[config.mk]
export PLATFORM = ihp-sg13g2
export DESIGN_NAME = pipe_hazard_ctrl
export DESIGN_NICKNAME = d
export VERILOG_FILES = /design/src/rtl/pipe_hazard_ctrl.sv
export SDC_FILE = /design/constraint.sdc
export NUM_CORES = 1
export LEC_CHECK = 0
export BUFFER_PORTS_ARGS = -buffer_cell sg13g2_buf_2
export CORE_AREA = 22 22 105 108
export CTS_BUF_LIST = sg13g2_buf_4
export DETAILED_ROUTE_END_ITERATION = 8
export DIE_AREA = 0 0 127 130
export PLACE_DENSITY_LB_ADDON = 0.3
export REMOVE_ABC_BUFFERS = 1
export SLEW_MARGIN = 10
export SYNTH_ARGS = -nofsm -noshare
export SYNTH_HDL_FRONTEND = slang
export SYNTH_SLANG_ARGS = --single-unit
export TNS_END_PERCENT = 10
[constraint.sdc]
create_clock -name clock -period 1.5 [get_ports clock]
set_input_delay 0.225 -clock clock [delete_from_list [all_inputs] [get_ports clock]]
set_output_delay 0.225 -clock clock [all_outputs]
set_load 0.01 [all_outputs]
[src/rtl/pipe_hazard_ctrl.sv]
// ---------------------------------------------------------------------------
// pipe_hazard_ctrl
//   Hazard and issue controller for a Decode -> Execute -> WriteBack pipeline.
//   A scoreboard (busy_mask) tracks destination registers still in flight.
//   Decode is stalled while its instruction reads or rewrites a busy register.
//   After reset, and after a watchdog fault, internal_reset is held to flush
//   the EX/WB pipeline registers.
//
//   Optional feature, macro WB_BYPASS_EN:
//     defined   - a register being committed by WriteBack this cycle is not
//                 treated as busy, so a dependent instruction issues in the
//                 commit cycle (write-through register file).
//     undefined - hazards use the registered scoreboard only, so a dependent
//                 instruction issues the cycle after the commit.
//
//   Ports
//     clock, reset_n          rising-edge clock, asynchronous active-low reset
//     id_valid                Decode holds a valid instruction
//     id_src_a/_used          source A address / source A is read
//     id_src_b/_used          source B address / source B is read
//     id_dst/id_dst_wr        destination address / instruction writes it
//     wb_wr_en/wb_dst         WriteBack commits register wb_dst this cycle
//     stalled                 Decode must hold its instruction
//     issue                   instruction accepted into EX this cycle
//     internal_reset          flush for EX/WB pipeline registers
//     busy_mask               scoreboard, bit i = write to reg i pending
//     stall_cnt               saturating total count of stall cycles
//     stall_timeout           sticky watchdog flag
// ---------------------------------------------------------------------------
module pipe_hazard_ctrl #(
  parameter int REG_ADDR_W = 3,
  parameter int RESET_HOLD = 4,
  parameter int STALL_MAX  = 15,
  parameter int CNT_W      = 8
) (
  input  logic                       clock,
  input  logic                       reset_n,
  input  logic                       id_valid,
  input  logic [REG_ADDR_W-1:0]      id_src_a,
  input  logic                       id_src_a_used,
  input  logic [REG_ADDR_W-1:0]      id_src_b,
  input  logic                       id_src_b_used,
  input  logic [REG_ADDR_W-1:0]      id_dst,
  input  logic                       id_dst_wr,
  input  logic                       wb_wr_en,
  input  logic [REG_ADDR_W-1:0]      wb_dst,
  output logic                       stalled,
  output logic                       issue,
  output logic                       internal_reset,
  output logic [2**REG_ADDR_W-1:0]   busy_mask,
  output logic [CNT_W-1:0]           stall_cnt,
  output logic                       stall_timeout
);

  localparam int NUM_REGS = 2**REG_ADDR_W;
  localparam int HOLD_W   = $clog2(RESET_HOLD + 1);
  localparam int RUN_W    = $clog2(STALL_MAX + 1);
  localparam logic [HOLD_W-1:0] HOLD_LAST = HOLD_W'(RESET_HOLD - 1);
  localparam logic [RUN_W-1:0]  RUN_LAST  = RUN_W'(STALL_MAX - 1);

  typedef enum logic [1:0] {
    S_INIT  = 2'd0,
    S_RUN   = 2'd1,
    S_STALL = 2'd2,
    S_FAULT = 2'd3
  } state_t;

  state_t                state_q, state_d;
  logic [HOLD_W-1:0]     hold_q, hold_d;
  logic [RUN_W-1:0]      run_q, run_d;
  logic [NUM_REGS-1:0]   busy_q, busy_d;
  logic [CNT_W-1:0]      stall_cnt_q, stall_cnt_d;
  logic                  timeout_q, timeout_d;

  logic [NUM_REGS-1:0]   wb_mask;
  logic [NUM_REGS-1:0]   dst_mask;
  logic [NUM_REGS-1:0]   busy_eff;
  logic                  hazard;
  logic                  in_pipe;

  // One-hot decode of the committing and the destination register.
  always_comb begin
    wb_mask  = '0;
    dst_mask = '0;
    if (wb_wr_en) wb_mask[wb_dst] = 1'b1;
    dst_mask[id_dst] = 1'b1;
  end

  // Scoreboard view used for the hazard check.
  always_comb begin
`ifdef WB_BYPASS_EN
    // Register being written back this cycle is readable through the RF.
    busy_eff = busy_q & ~wb_mask;
`else
    busy_eff = busy_q;
`endif
  end

  always_comb begin
    hazard = id_valid & ((id_src_a_used & busy_eff[id_src_a]) |
                         (id_src_b_used & busy_eff[id_src_b]) |
                         (id_dst_wr     & busy_eff[id_dst]));
  end

  // Next-state and output decode.
  always_comb begin
    state_d        = state_q;
    stalled        = 1'b1;
    issue          = 1'b0;
    internal_reset = 1'b1;
    in_pipe        = 1'b0;
    unique case (state_q)
      S_INIT: begin
        if (hold_q == HOLD_LAST) state_d = S_RUN;
      end
      S_RUN, S_STALL: begin
        internal_reset = 1'b0;
        in_pipe        = 1'b1;
        stalled        = hazard;
        issue          = id_valid & ~hazard;
        // Watchdog fires on the STALL_MAX-th consecutive stalled cycle.
        if (hazard && (run_q == RUN_LAST)) state_d = S_FAULT;
        else if (hazard)                   state_d = S_STALL;
        else                               state_d = S_RUN;
      end
      S_FAULT: begin
        state_d = S_INIT;
      end
      default: begin
        state_d = S_INIT;
      end
    endcase
  end

  // Counter, scoreboard and flag next values.
  always_comb begin
    hold_d      = '0;
    run_d       = '0;
    busy_d      = '0;
    stall_cnt_d = stall_cnt_q;
    timeout_d   = timeout_q | (state_d == S_FAULT);
    if (state_q == S_INIT) hold_d = hold_q + 1'b1;
    if (in_pipe) begin
      // Set after clear: a same-cycle issue to the committing register wins.
      busy_d = busy_q & ~wb_mask;
      if (issue && id_dst_wr) busy_d = busy_d | dst_mask;
      if (stalled) begin
        if (state_d != S_FAULT) run_d = run_q + 1'b1;
        if (stall_cnt_q != {CNT_W{1'b1}}) stall_cnt_d = stall_cnt_q + 1'b1;
      end
    end
  end

  always_ff @(posedge clock or negedge reset_n) begin
    if (!reset_n) begin
      state_q     <= S_INIT;
      hold_q      <= '0;
      run_q       <= '0;
      busy_q      <= '0;
      stall_cnt_q <= '0;
      timeout_q   <= 1'b0;
    end else begin
      state_q     <= state_d;
      hold_q      <= hold_d;
      run_q       <= run_d;
      busy_q      <= busy_d;
      stall_cnt_q <= stall_cnt_d;
      timeout_q   <= timeout_d;
    end
  end

  assign busy_mask     = busy_q;
  assign stall_cnt     = stall_cnt_q;
  assign stall_timeout = timeout_q;

endmodule

==> summary.txt, run 1 <==
CTS
  – CTS Buffer Depth: 2
  – CTS clk-pin slew, worst paths: 0.05 ns
  – CTS tree: built
  – TritonCTS sink count: 26
  – Num CTS Buffers: 5
  – # hold bufs at CTS: 0
  – Clock Tree Root: buf_4
  – # H-tree levels: 2
  – Worst-skew pair later-pin latency: 0.20 ns

Synthesis
  – Mapped Area: 2647 um^2
  – Netlist cell types: 28
  – Post-Synthesis Cells: 149
  – Area leader, netlist: dfrbpq_1
  – Share of the synthesized area in the top cell type: 48.12%
  – Seq/Total Area, Yosys: 48.12%
  – Number of synthesized register bits: 26
  – Mapped Avg Cell Area: 17.77 um^2
  – Top post-synthesis cells by area: dfrbpq_1 (48%), mux2_1 (7.5%), nand3_1 (5.1%), mux4_1 (4.3%), o21ai_1 (3.8%)
  – Yosys Warn Count: 1

Floorplan
  – Die ar.: 16510 um^2
  – N_taps: 0
  – Core ar.: 6866 um^2
  – Initial Util: 38.56%
  – Ports: 39
  – Die Ht: 130 um
  – Die W: 127 um
  – Core Rows: 22

Critical path
  – CP delay by family, top: simple AND/OR/NAND/NOR gates
  – Critical Path RT: 1.27 ns
  – CP Launch Type: flip-flop
  – Most used cell along the critical path: nand2_2
  – Critical Path Max Stage Delay: 0.23 ns
  – Worst Path Buf+Inv: 1
  – Peak fanout along the critical path: 5
  – Crit end category: output port
  – Critical path's slowest cell: dfrbpq_1
  – Worst path arrival time: 1.20 ns
  – Kind of critical path: flip-flop to output port
  – CP cell instances: mux2_1 -> mux4_1 -> and2_1 -> or3_1 -> nand2_2 -> nand2_2 -> buf_8

Power and ir drop
  – Share of power burned in registers: 62.5%
  – VDD IR max: 5.190 mV
  – Logic pwr share: 23.1%
  – Int Pwr: 1.452 mW
  – Leakage: 246.7 nW
  – Power per cell area: 594.7 nW/um^2
  – Total power: 1.902 mW
  – Sw Share: 23.64%
  – P_sw: 0.4497 mW
  – Clock power share: 14.4%

Route
  – 1st-iter DRT viols: 45
  – Via/cell ratio: 6.346
  – Drt pass-1 iters: 4
  – Post-route DRC: 0
  – DR vias: 1320
  – Final antenna-violating net count: 0
  – Routed wire per std cell: 27.19 um
  – Routed WL: 5.656 mm

GRT
  – Grt Metal3 use: 7.112%
  – Metal2 Track Usage GR: 12.17%
  – GRT Util Overall: 4.686%
  – GRT Metal4 Usage: 0%
  – Vias in the first global route: 1292
  – Largest net degree at the start of global routing: 9
  – Initial antenna violation count: 0
  – Grt ovf: 0
  – First-pass GRT wire length: 8.589 mm
  – Busiest grt layer: Metal2

Placed design
  – Post-detail-place hpwl: 4.465 mm
  – Routability congestion estimate from global placement: 0.5394
  – Placed instance area: 3028 um^2
  – Port buffer count: 38

Cells and area
  – Share of cells above drive strength 1: 27.40%
  – Finished Cell Area: 3199 um^2
  – Ant diodes: 0
  – Utilization after layout: 46.59%
  – Most common cell after layout, fill and taps aside: buf_2
  – Most frequent cells in the layout: buf_2 (38), dfrbpq_1 (20), buf_1 (16)
  – Fillers: 400
  – Nets: 227
  – Area growth, synth to finish: 20.84%

Timing
  – Relative slew slack: 90.89%
  – RSZ-0062 raised after global routing: yes
  – WHS: 0.2238 ns
  – Max Slew Vio Count: 0
  – Highest clock rate: 699.5 MHz
  – Setup TNS: 0 ns
  – Setup violators final: 0
  – Hold Fails Final Rpt: 0
  – Skew final: 0.006376 ns
  – Tcrit/Tclk final: 95.31%
  – Pins over their fanout limit: 0
  – Worst-margin pin slew: 0.2285 ns
  – Fin crit period: 1.430 ns

Worst hold path
  – Hold Path Class: input pin to async pin

Status
  – Status: completed

Run
  – Max cap viols: 0
==> through the flow <==
stage	cells	setup WS [ns]
3_5_place_dp	194	0.01545
6_report	208	0.07031
2_1_floorplan	146	0.2676
5_1_grt	208	-0.01278
3_3_place_gp	194	0.08055
4_1_cts	202	0.002182
==> area by class of cell <==
| cell class | instances | area, um^2 | area share, % |
|---|---|---|---|
| Multi-Input combinational cell | 109 | 1286 | 40.22 |
| Sequential cell | 26 | 1285 | 40.16 |
| Timing Repair Buffer | 55 | 484.4 | 15.14 |
| Clock buffer | 5 | 72.58 | 2.269 |
| Inverter | 11 | 59.88 | 1.872 |
| Clock inverter | 2 | 10.89 | 0.3403 |
==> sequential cells by signal, indices dropped and copies added, names as in the netlist <==
name,count
run_q,4
state_q,2
hold_q,3
busy_mask,8
stall_timeout,1
stall_cnt,8
==> power groups by stage <==
stage	Clock [mW]	Combinational, mW	Sequential [mW]
after CTS	0.286	0.415	1.19
after floorplan	0	0.209	1.19
after global placement	0	0.402	1.20
final	0.273	0.439	1.19
after detailed placement	0	0.410	1.20
after global routing	0.302	0.476	1.20
==> final timing paths <==
check,startpoint,to,slack [ns],cells past startpoint
setup reg to reg,busy_mask[7],stall_cnt[0],0.10,8
hold / removal,reset_n,stall_cnt[1],0.22,1
max in group asynchronous,reset_n,busy_mask[6],0.98,2
min in group clock,id_valid,state_q[1],0.24,3
hold reg to reg,hold_q[0],hold_q[0],0.30,1
setup / recovery,busy_mask[1],stalled,0.07,7
==> cells by family after synthesis <==
kind of cell | count (synthesis) | synth area share, %
mux | 14 | 11.86
buf+inv | 14 | 3.701
flops | 26 | 48.12
compound gates | 16 | 5.892
simple gates | 71 | 26.05
xor+xnor | 8 | 4.387
==> routing by layer <==
layer | share of wire (%) | up-vias | routed length (um)
Metal1 | - | 671 | -
Metal2 | 58 | 626 | 3258
Metal3 | 41 | 23 | 2326
Metal4 | 1.3 | 0 | 71
Metal5 | 0 | - | 0
==> synthesized netlist by cell type <==
master and n:
dfrbpq_1 26, nand3_1 15, inv_1 11, mux2_1 11, nand2_1 11, o21ai_1 11
nor3_1 8, nand4_1 7, nor2_1 7, nor2b_1 5, xor2_1 5, and2_1 4
and3_1 4, mux4_1 3, xnor2_1 3, a21o_1 2, a22oi_1 2, buf_1 2
nand2b_1 2, nor4_2 2, a21oi_1 1, and4_1 1, buf_8 1, nand3b_1 1
nor3_2 1, or2_1 1, or3_1 1, or3_2 1
==> what timing repair did <==
action,CTS,global route
pin swaps,2,3
setup buffers,1,6
hold endpoints to repair,0,0
resized for setup,1,9
gates cloned,0,0
setup endpoints to repair,1,2
Power figures use the tool's default switching activity.
==> run 2: changes to the inputs <==
--- a/config.mk
+++ b/config.mk
@@ -11,9 +11,10 @@
 export DETAILED_ROUTE_END_ITERATION = 8
 export DIE_AREA = 0 0 127 130
 export PLACE_DENSITY_LB_ADDON = 0.3
+export RECOVER_POWER = 25
 export REMOVE_ABC_BUFFERS = 1
 export SLEW_MARGIN = 10
 export SYNTH_ARGS = -nofsm -noshare
 export SYNTH_HDL_FRONTEND = slang
 export SYNTH_SLANG_ARGS = --single-unit
-export TNS_END_PERCENT = 10
+export TNS_END_PERCENT = 20
==> summary.txt, run 2 (same netlist as run 1, synthesis figures left out) <==
Cells and area
  – Area growth, synth to finish: 20.77% (about the same)
  – Nets: 227 (unchanged)
  – Share of cells above drive strength 1: 26.92% (-0.48 points)
  – Fillers: 400 (unchanged)
  – Most common cell after layout, fill and taps aside: buf_2
  – Register area: 1285 um^2 (unchanged)
  – Most frequent cells in the layout: buf_2 (37), dfrbpq_1 (20), buf_1 (17)
  – Utilization after layout: 46.56% (about the same)
  – Area taken by multi-input logic gates: 1286 um^2 (unchanged)
  – Ant diodes: 0 (unchanged)

GRT
  – First-pass GRT wire length: 8.589 mm (unchanged)
  – Initial antenna violation count: 0 (unchanged)
  – Vias in the first global route: 1292 (unchanged)
  – GRT Util Overall: 4.686% (unchanged)
  – Grt ovf: 0 (unchanged)
  – Largest net degree at the start of global routing: 9 (unchanged)

CTS
  – Clock Tree Root: buf_4
  – CTS tree: built
  – # H-tree levels: 2 (unchanged)
  – Worst-skew pair later-pin latency: 0.20 ns (about the same)
  – CTS clk-pin slew, worst paths: 0.05 ns (about the same)
  – Num CTS Buffers: 5 (unchanged)
  – # hold bufs at CTS: 0 (unchanged)
  – CTS Buffer Depth: 2 (unchanged)
  – TritonCTS sink count: 26 (unchanged)

Placed design
  – Routability congestion estimate from global placement: 0.5394 (unchanged)
  – Port buffer count: 38 (unchanged)
  – Pre-CTS setup slack: 0.01545 ns (unchanged)
  – Post-detail-place hpwl: 4.465 mm (unchanged)

Route
  – Routed WL: 5.653 mm (about the same)
  – Final antenna-violating net count: 0 (unchanged)
  – Drt pass-1 iters: 4 (unchanged)
  – 1st-iter DRT viols: 45 (unchanged)
  – Post-route DRC: 0 (unchanged)
  – Routed wire per std cell: 27.18 um (about the same)
  – Via/cell ratio: 6.346 (unchanged)
  – DR vias: 1320 (unchanged)

Critical path
  – Crit end category: output port
  – Critical path's slowest cell: dfrbpq_1
  – Peak fanout along the critical path: 5 (unchanged)
  – Worst Path Buf+Inv: 1 (unchanged)
  – CP Launch Type: flip-flop
  – Worst path arrival time: 1.20 ns (about the same)
  – CP delay by family, top: simple AND/OR/NAND/NOR gates
  – Critical Path Max Stage Delay: 0.23 ns (about the same)
  – Critical Path RT: 1.27 ns (about the same)
  – Kind of critical path: flip-flop to output port
  – Most used cell along the critical path: nand2_2
  – CP cell instances: mux2_1 -> mux4_1 -> and2_1 -> or3_1 -> nand2_2 -> nand2_2 -> buf_8

Timing
  – WHS: 0.2447 ns (+0.02085 ns)
  – Skew final: 0.006376 ns (unchanged)
  – Max Slew Vio Count: 0 (unchanged)
  – Hold Fails Final Rpt: 0 (unchanged)
  – RSZ-0062 raised after global routing: yes
  – Fin crit period: 1.430 ns (unchanged)
  – Relative slew slack: 90.88% (about the same)
  – Worst-margin pin slew: 0.2286 ns (+0.00005245 ns)
  – Pins over their fanout limit: 0 (unchanged)
  – Highest clock rate: 699.5 MHz (unchanged)
  – Setup TNS: 0 ns (unchanged)
  – Setup violators final: 0 (unchanged)
  – Tcrit/Tclk final: 95.31% (unchanged)
  – Final worst slack: 0.07031 ns (unchanged)

Floorplan
  – Core Rows: 22 (unchanged)
  – N_taps: 0 (unchanged)
  – Ports: 39 (unchanged)
  – Core ar.: 6866 um^2 (unchanged)
  – Die Ht: 130 um (unchanged)
  – Die W: 127 um (unchanged)
  – Die ar.: 16510 um^2 (unchanged)
  – Initial Util: 38.56% (unchanged)

Power and ir drop
  – Sw Share: 23.64% (about the same)
  – Logic pwr share: 23.1% (about the same)
  – Leakage: 246.6 nW (about the same)
  – Total power: 1.902 mW (about the same)
  – Share of power burned in registers: 62.6% (about the same)
  – Int Pwr: 1.452 mW (about the same)
  – Power per cell area: 594.9 nW/um^2 (about the same)
  – P_sw: 0.4497 mW (about the same)
  – Clock power share: 14.4% (about the same)
  – VDD IR max: 5.183 mV (-0.14%)

Status
  – Status: completed

Run
  – Max cap viols: 0 (unchanged)

Worst hold path
  – Hold Path Class: input pin to flip-flop
## run 2: changes by cell type in the layout (fill, tap and decap cells not counted)
cell	before	now
buf_2	38	37
buf_1	16	17
## run 2: final cells by class
cell class	instances	share of cell area (%)
clock buffers	5	2.270
clock inverters	2	0.3405
inverters	11	1.873
multi-input cells	109	40.24
flip-flops and latches	26	40.18
repair buffers	55	15.10
## run 2: final timing paths
path	depth (start not counted)	slack, ns	startpoint	endpoint
setup / recovery	7	0.07	busy_mask[1]	stalled
min in group asynchronous	1	0.27	reset_n	stall_cnt[1]
max in group asynchronous	2	0.93	reset_n	busy_mask[6]
hold reg to reg	1	0.30	hold_q[0]	hold_q[0]
hold / removal	3	0.24	id_valid	state_q[1]
setup reg to reg	8	0.10	busy_mask[7]	stall_cnt[0]
## run 2: per-layer routing
layer | up-vias | routed length [um] | track usage [%]
Metal1 | 671 | - | -
Metal3 | 23 | 2324 | 7.112
Metal4 | 0 | 71 | 0
Metal5 | - | 0 | 0
Metal2 | 626 | 3257 | 12.17
## run 2: timing repair
action,in CTS,in global routing
resized for setup,1,9
endpoints found under the setup margin,1,2
setup buffers,1,6
pin swaps,2,3
## run 2: power groups by stage
stage                     Sequential (mW)  Combinational (mW)  Clock (mW)
after floorplan                      1.19               0.209           0
after global placement               1.20               0.402           0
after detailed placement             1.20               0.410           0
after CTS                            1.19               0.415       0.286
after global routing                 1.20               0.476       0.302
final                                1.19               0.439       0.273
## run 2: worst min-delay path, stage by stage
cell	delay (ns)
buf_2	0.07
nand2_1	0.06
nor2_1	0.05
## run 2: metrics by stage
step                      instance area [um^2]  std cells
final                                     3197        208
after global routing                      3197        208
after CTS                                 3121        202
after detailed placement                  3028        194
after global placement                    3028        194
after floorplan                           2609        146
==> run 3: changes to the inputs <==
--- a/config.mk
+++ b/config.mk
@@ -6,14 +6,14 @@
 export NUM_CORES = 1
 export LEC_CHECK = 0
 export BUFFER_PORTS_ARGS = -buffer_cell sg13g2_buf_2
-export CORE_AREA = 22 22 105 108
+export CORE_AREA = 25 25 108 111
 export CTS_BUF_LIST = sg13g2_buf_4
 export DETAILED_ROUTE_END_ITERATION = 8
-export DIE_AREA = 0 0 127 130
+export DIE_AREA = 0 0 133 136
 export PLACE_DENSITY_LB_ADDON = 0.3
 export RECOVER_POWER = 25
 export REMOVE_ABC_BUFFERS = 1
-export SLEW_MARGIN = 10
+export SLEW_MARGIN = 20
 export SYNTH_ARGS = -nofsm -noshare
 export SYNTH_HDL_FRONTEND = slang
 export SYNTH_SLANG_ARGS = --single-unit
==> summary.txt, run 3 (same netlist as run 1, synthesis figures left out) <==
GRT
  – Vias in the first global route: 1317 (+1.9%)
  – First-pass GRT wire length: 8.848 mm (+3.0%)
  – Largest net degree at the start of global routing: 9 (unchanged)
  – Grt ovf: 0 (unchanged)
  – GRT Util Overall: 4.516% (-0.17 points)
  – Initial antenna violation count: 0 (unchanged)

Timing
  – Setup violators final: 0 (unchanged)
  – Fin crit period: 1.420 ns (-0.009215 ns)
  – Max Slew Vio Count: 0 (unchanged)
  – Hold Fails Final Rpt: 0 (unchanged)
  – Final worst slack: 0.07953 ns (+0.009215 ns)
  – Tcrit/Tclk final: 94.70% (-0.61 points)
  – Skew final: 0.007376 ns (+0.001000 ns)
  – Highest clock rate: 704.0 MHz (+0.65%)
  – Pins over their fanout limit: 0 (unchanged)
  – Relative slew slack: 90.54% (-0.35 points)
  – WHS: 0.2348 ns (-0.009886 ns)
  – Worst-margin pin slew: 0.2373 ns (+0.008704 ns)

Cells and area
  – Nets: 234 (+3.1%)
  – Most common cell after layout, fill and taps aside: buf_2
  – Fillers: 429 (+7.2%)
  – Register area: 1288 um^2 (+0.28%)
  – Most frequent cells in the layout: buf_2 (37), buf_1 (25), dfrbpq_1 (18)
  – Ant diodes: 0 (unchanged)
  – Area growth, synth to finish: 21.93%
  – Area taken by multi-input logic gates: 1279 um^2 (-0.56%)
  – Share of cells above drive strength 1: 26.05% (-0.88 points)

CTS
  – Worst-skew pair later-pin latency: 0.20 ns (about the same)
  – Clock Tree Root: buf_4
  – Num CTS Buffers: 5 (unchanged)
  – TritonCTS sink count: 26 (unchanged)
  – # hold bufs at CTS: 0 (unchanged)
  – CTS clk-pin slew, worst paths: 0.05 ns (about the same)
  – CTS tree: built
  – CTS Buffer Depth: 2 (unchanged)
  – # H-tree levels: 2 (unchanged)

Floorplan
  – N_taps: 0 (unchanged)
  – Core Rows: 22 (unchanged)
  – Die W: 133 um (+4.7%)
  – Die Ht: 136 um (+4.6%)
  – Core ar.: 6866 um^2 (unchanged)
  – Ports: 39 (unchanged)
  – Die ar.: 18090 um^2 (+9.6%)
  – Initial Util: 38.56% (unchanged)

Critical path
  – Reg-to-Reg End: stall_cnt[5]
  – CP Launch Type: flip-flop
  – Launching point of the worst reg2reg path: busy_mask[4]
  – Worst path arrival time: 1.20 ns (about the same)
  – Kind of critical path: flip-flop to output port
  – CP cell instances: mux2_1 -> mux4_1 -> and2_1 -> or3_1 -> nand2_2 -> nand2_1 -> buf_2
  – Critical Path Max Stage Delay: 0.21 ns (-0.02 ns)
  – Worst R2R Path Depth: 7 (-1)
  – Crit end category: output port
  – CP Capture Point: stalled
  – Peak fanout along the critical path: 4 (-1)
  – Crit path from: busy_mask[7]
  – R2R Setup Slk: 0.17 ns (+0.07 ns)
  – Critical Path RT: 1.27 ns (about the same)
  – Critical path's slowest cell: dfrbpq_2

Power and ir drop
  – VDD IR max: 5.136 mV (-0.91%)
  – Total power: 1.894 mW (-0.43%)
  – Leakage: 237.8 nW (-3.6%)
  – Power per cell area: 586.7 nW/um^2 (-1.4%)

Placed design
  – Port buffer count: 38 (unchanged)
  – Pre-CTS setup slack: 0.03019 ns (+0.01473 ns)
  – Post-detail-place hpwl: 4.529 mm (+1.4%)
  – Routability congestion estimate from global placement: 0.5014 (-7.0%)

Worst hold path
  – Hold wc startpoint: id_valid
  – Hold Path Class: input pin to flip-flop

Status
  – Status: completed

Route
  – 1st-iter DRT viols: 127 (+180%)
  – Metal4 wire len: 172 um (+140%)
  – Routed wire per std cell: 26.85 um (-1.2%)
  – DR vias: 1327 (+0.53%)
  – Post-route DRC: 0 (unchanged)
  – Final antenna-violating net count: 0 (unchanged)
  – Metal3 WL post-DR: 2.284 mm (-1.7%)
  – Routed WL: 5.772 mm (+2.1%)
  – Via/cell ratio: 6.172 (-2.7%)
  – DRT Metal2 WL: 3.315 mm (+1.8%)
  – Drt pass-1 iters: 4 (unchanged)

Run
  – Max cap viols: 0 (unchanged)
## run 3: cell type report
type                            count  area share, %
Clock buffer                        5          2.248
Clock inverter                      2         0.3373
Inverter                           11          1.855
Sequential cell                    26          39.91
Multi-Input combinational cell    109          39.63
Timing Repair Buffer               62          16.02
## run 3: what timing repair did
item                       in CTS  in global routing
setup buffers                   2                 13
hold endpoints to repair        0                  0
pin swaps                       2                  2
gates resized for setup         1                  9
setup endpoints to repair       1                 10
## run 3: stage by stage
stage                     instances  utilization, %  setup TNS (ns)  cell area [um^2]
final                           215           47.01               0              3228
after detailed placement        194           44.08               0              3026
after global placement          194           44.08               0              3026
after CTS                       203           45.53               0              3126
after global routing            215           47.01       -0.006598              3228
after floorplan                 146               -               0              2609
## run 3: critical path, delay by kind of cell, from the launching register on
family	cells	cell delay, ns
buffers and inverters	1	0.10
AND/OR/NAND/NOR	4	0.38
flip-flops	1	0.21
multiplexers	2	0.31
## run 3: report_power, final
group / internal [mW] / total (mW) / switching (mW)
combinational: 0.200 / 0.422 / 0.222
sequential: 1.11 / 1.19 / 0.0817
clock: 0.128 / 0.284 / 0.156
total: 1.43 / 1.89 / 0.460
## run 3: worst min path at each step
stage / end / slack, ns / cells after the start
2_1_floorplan: hold_q[0] / 0.25 / 1
3_3_place_gp: hold_q[0] / 0.27 / 1
3_5_place_dp: hold_q[0] / 0.27 / 1
4_1_cts: state_q[1] / 0.22 / 3
5_1_grt: state_q[1] / 0.23 / 3
6_report: state_q[1] / 0.23 / 3
## run 3: layer usage
layer / up-vias / global-route usage (%) / share of wire (%)
Metal1: 688 / - / -
Metal2: 610 / 12.69 / 57
Metal3: 29 / 6.197 / 40
Metal4: 0 / 0.05256 / 3.0
Metal5: - / 0 / 0
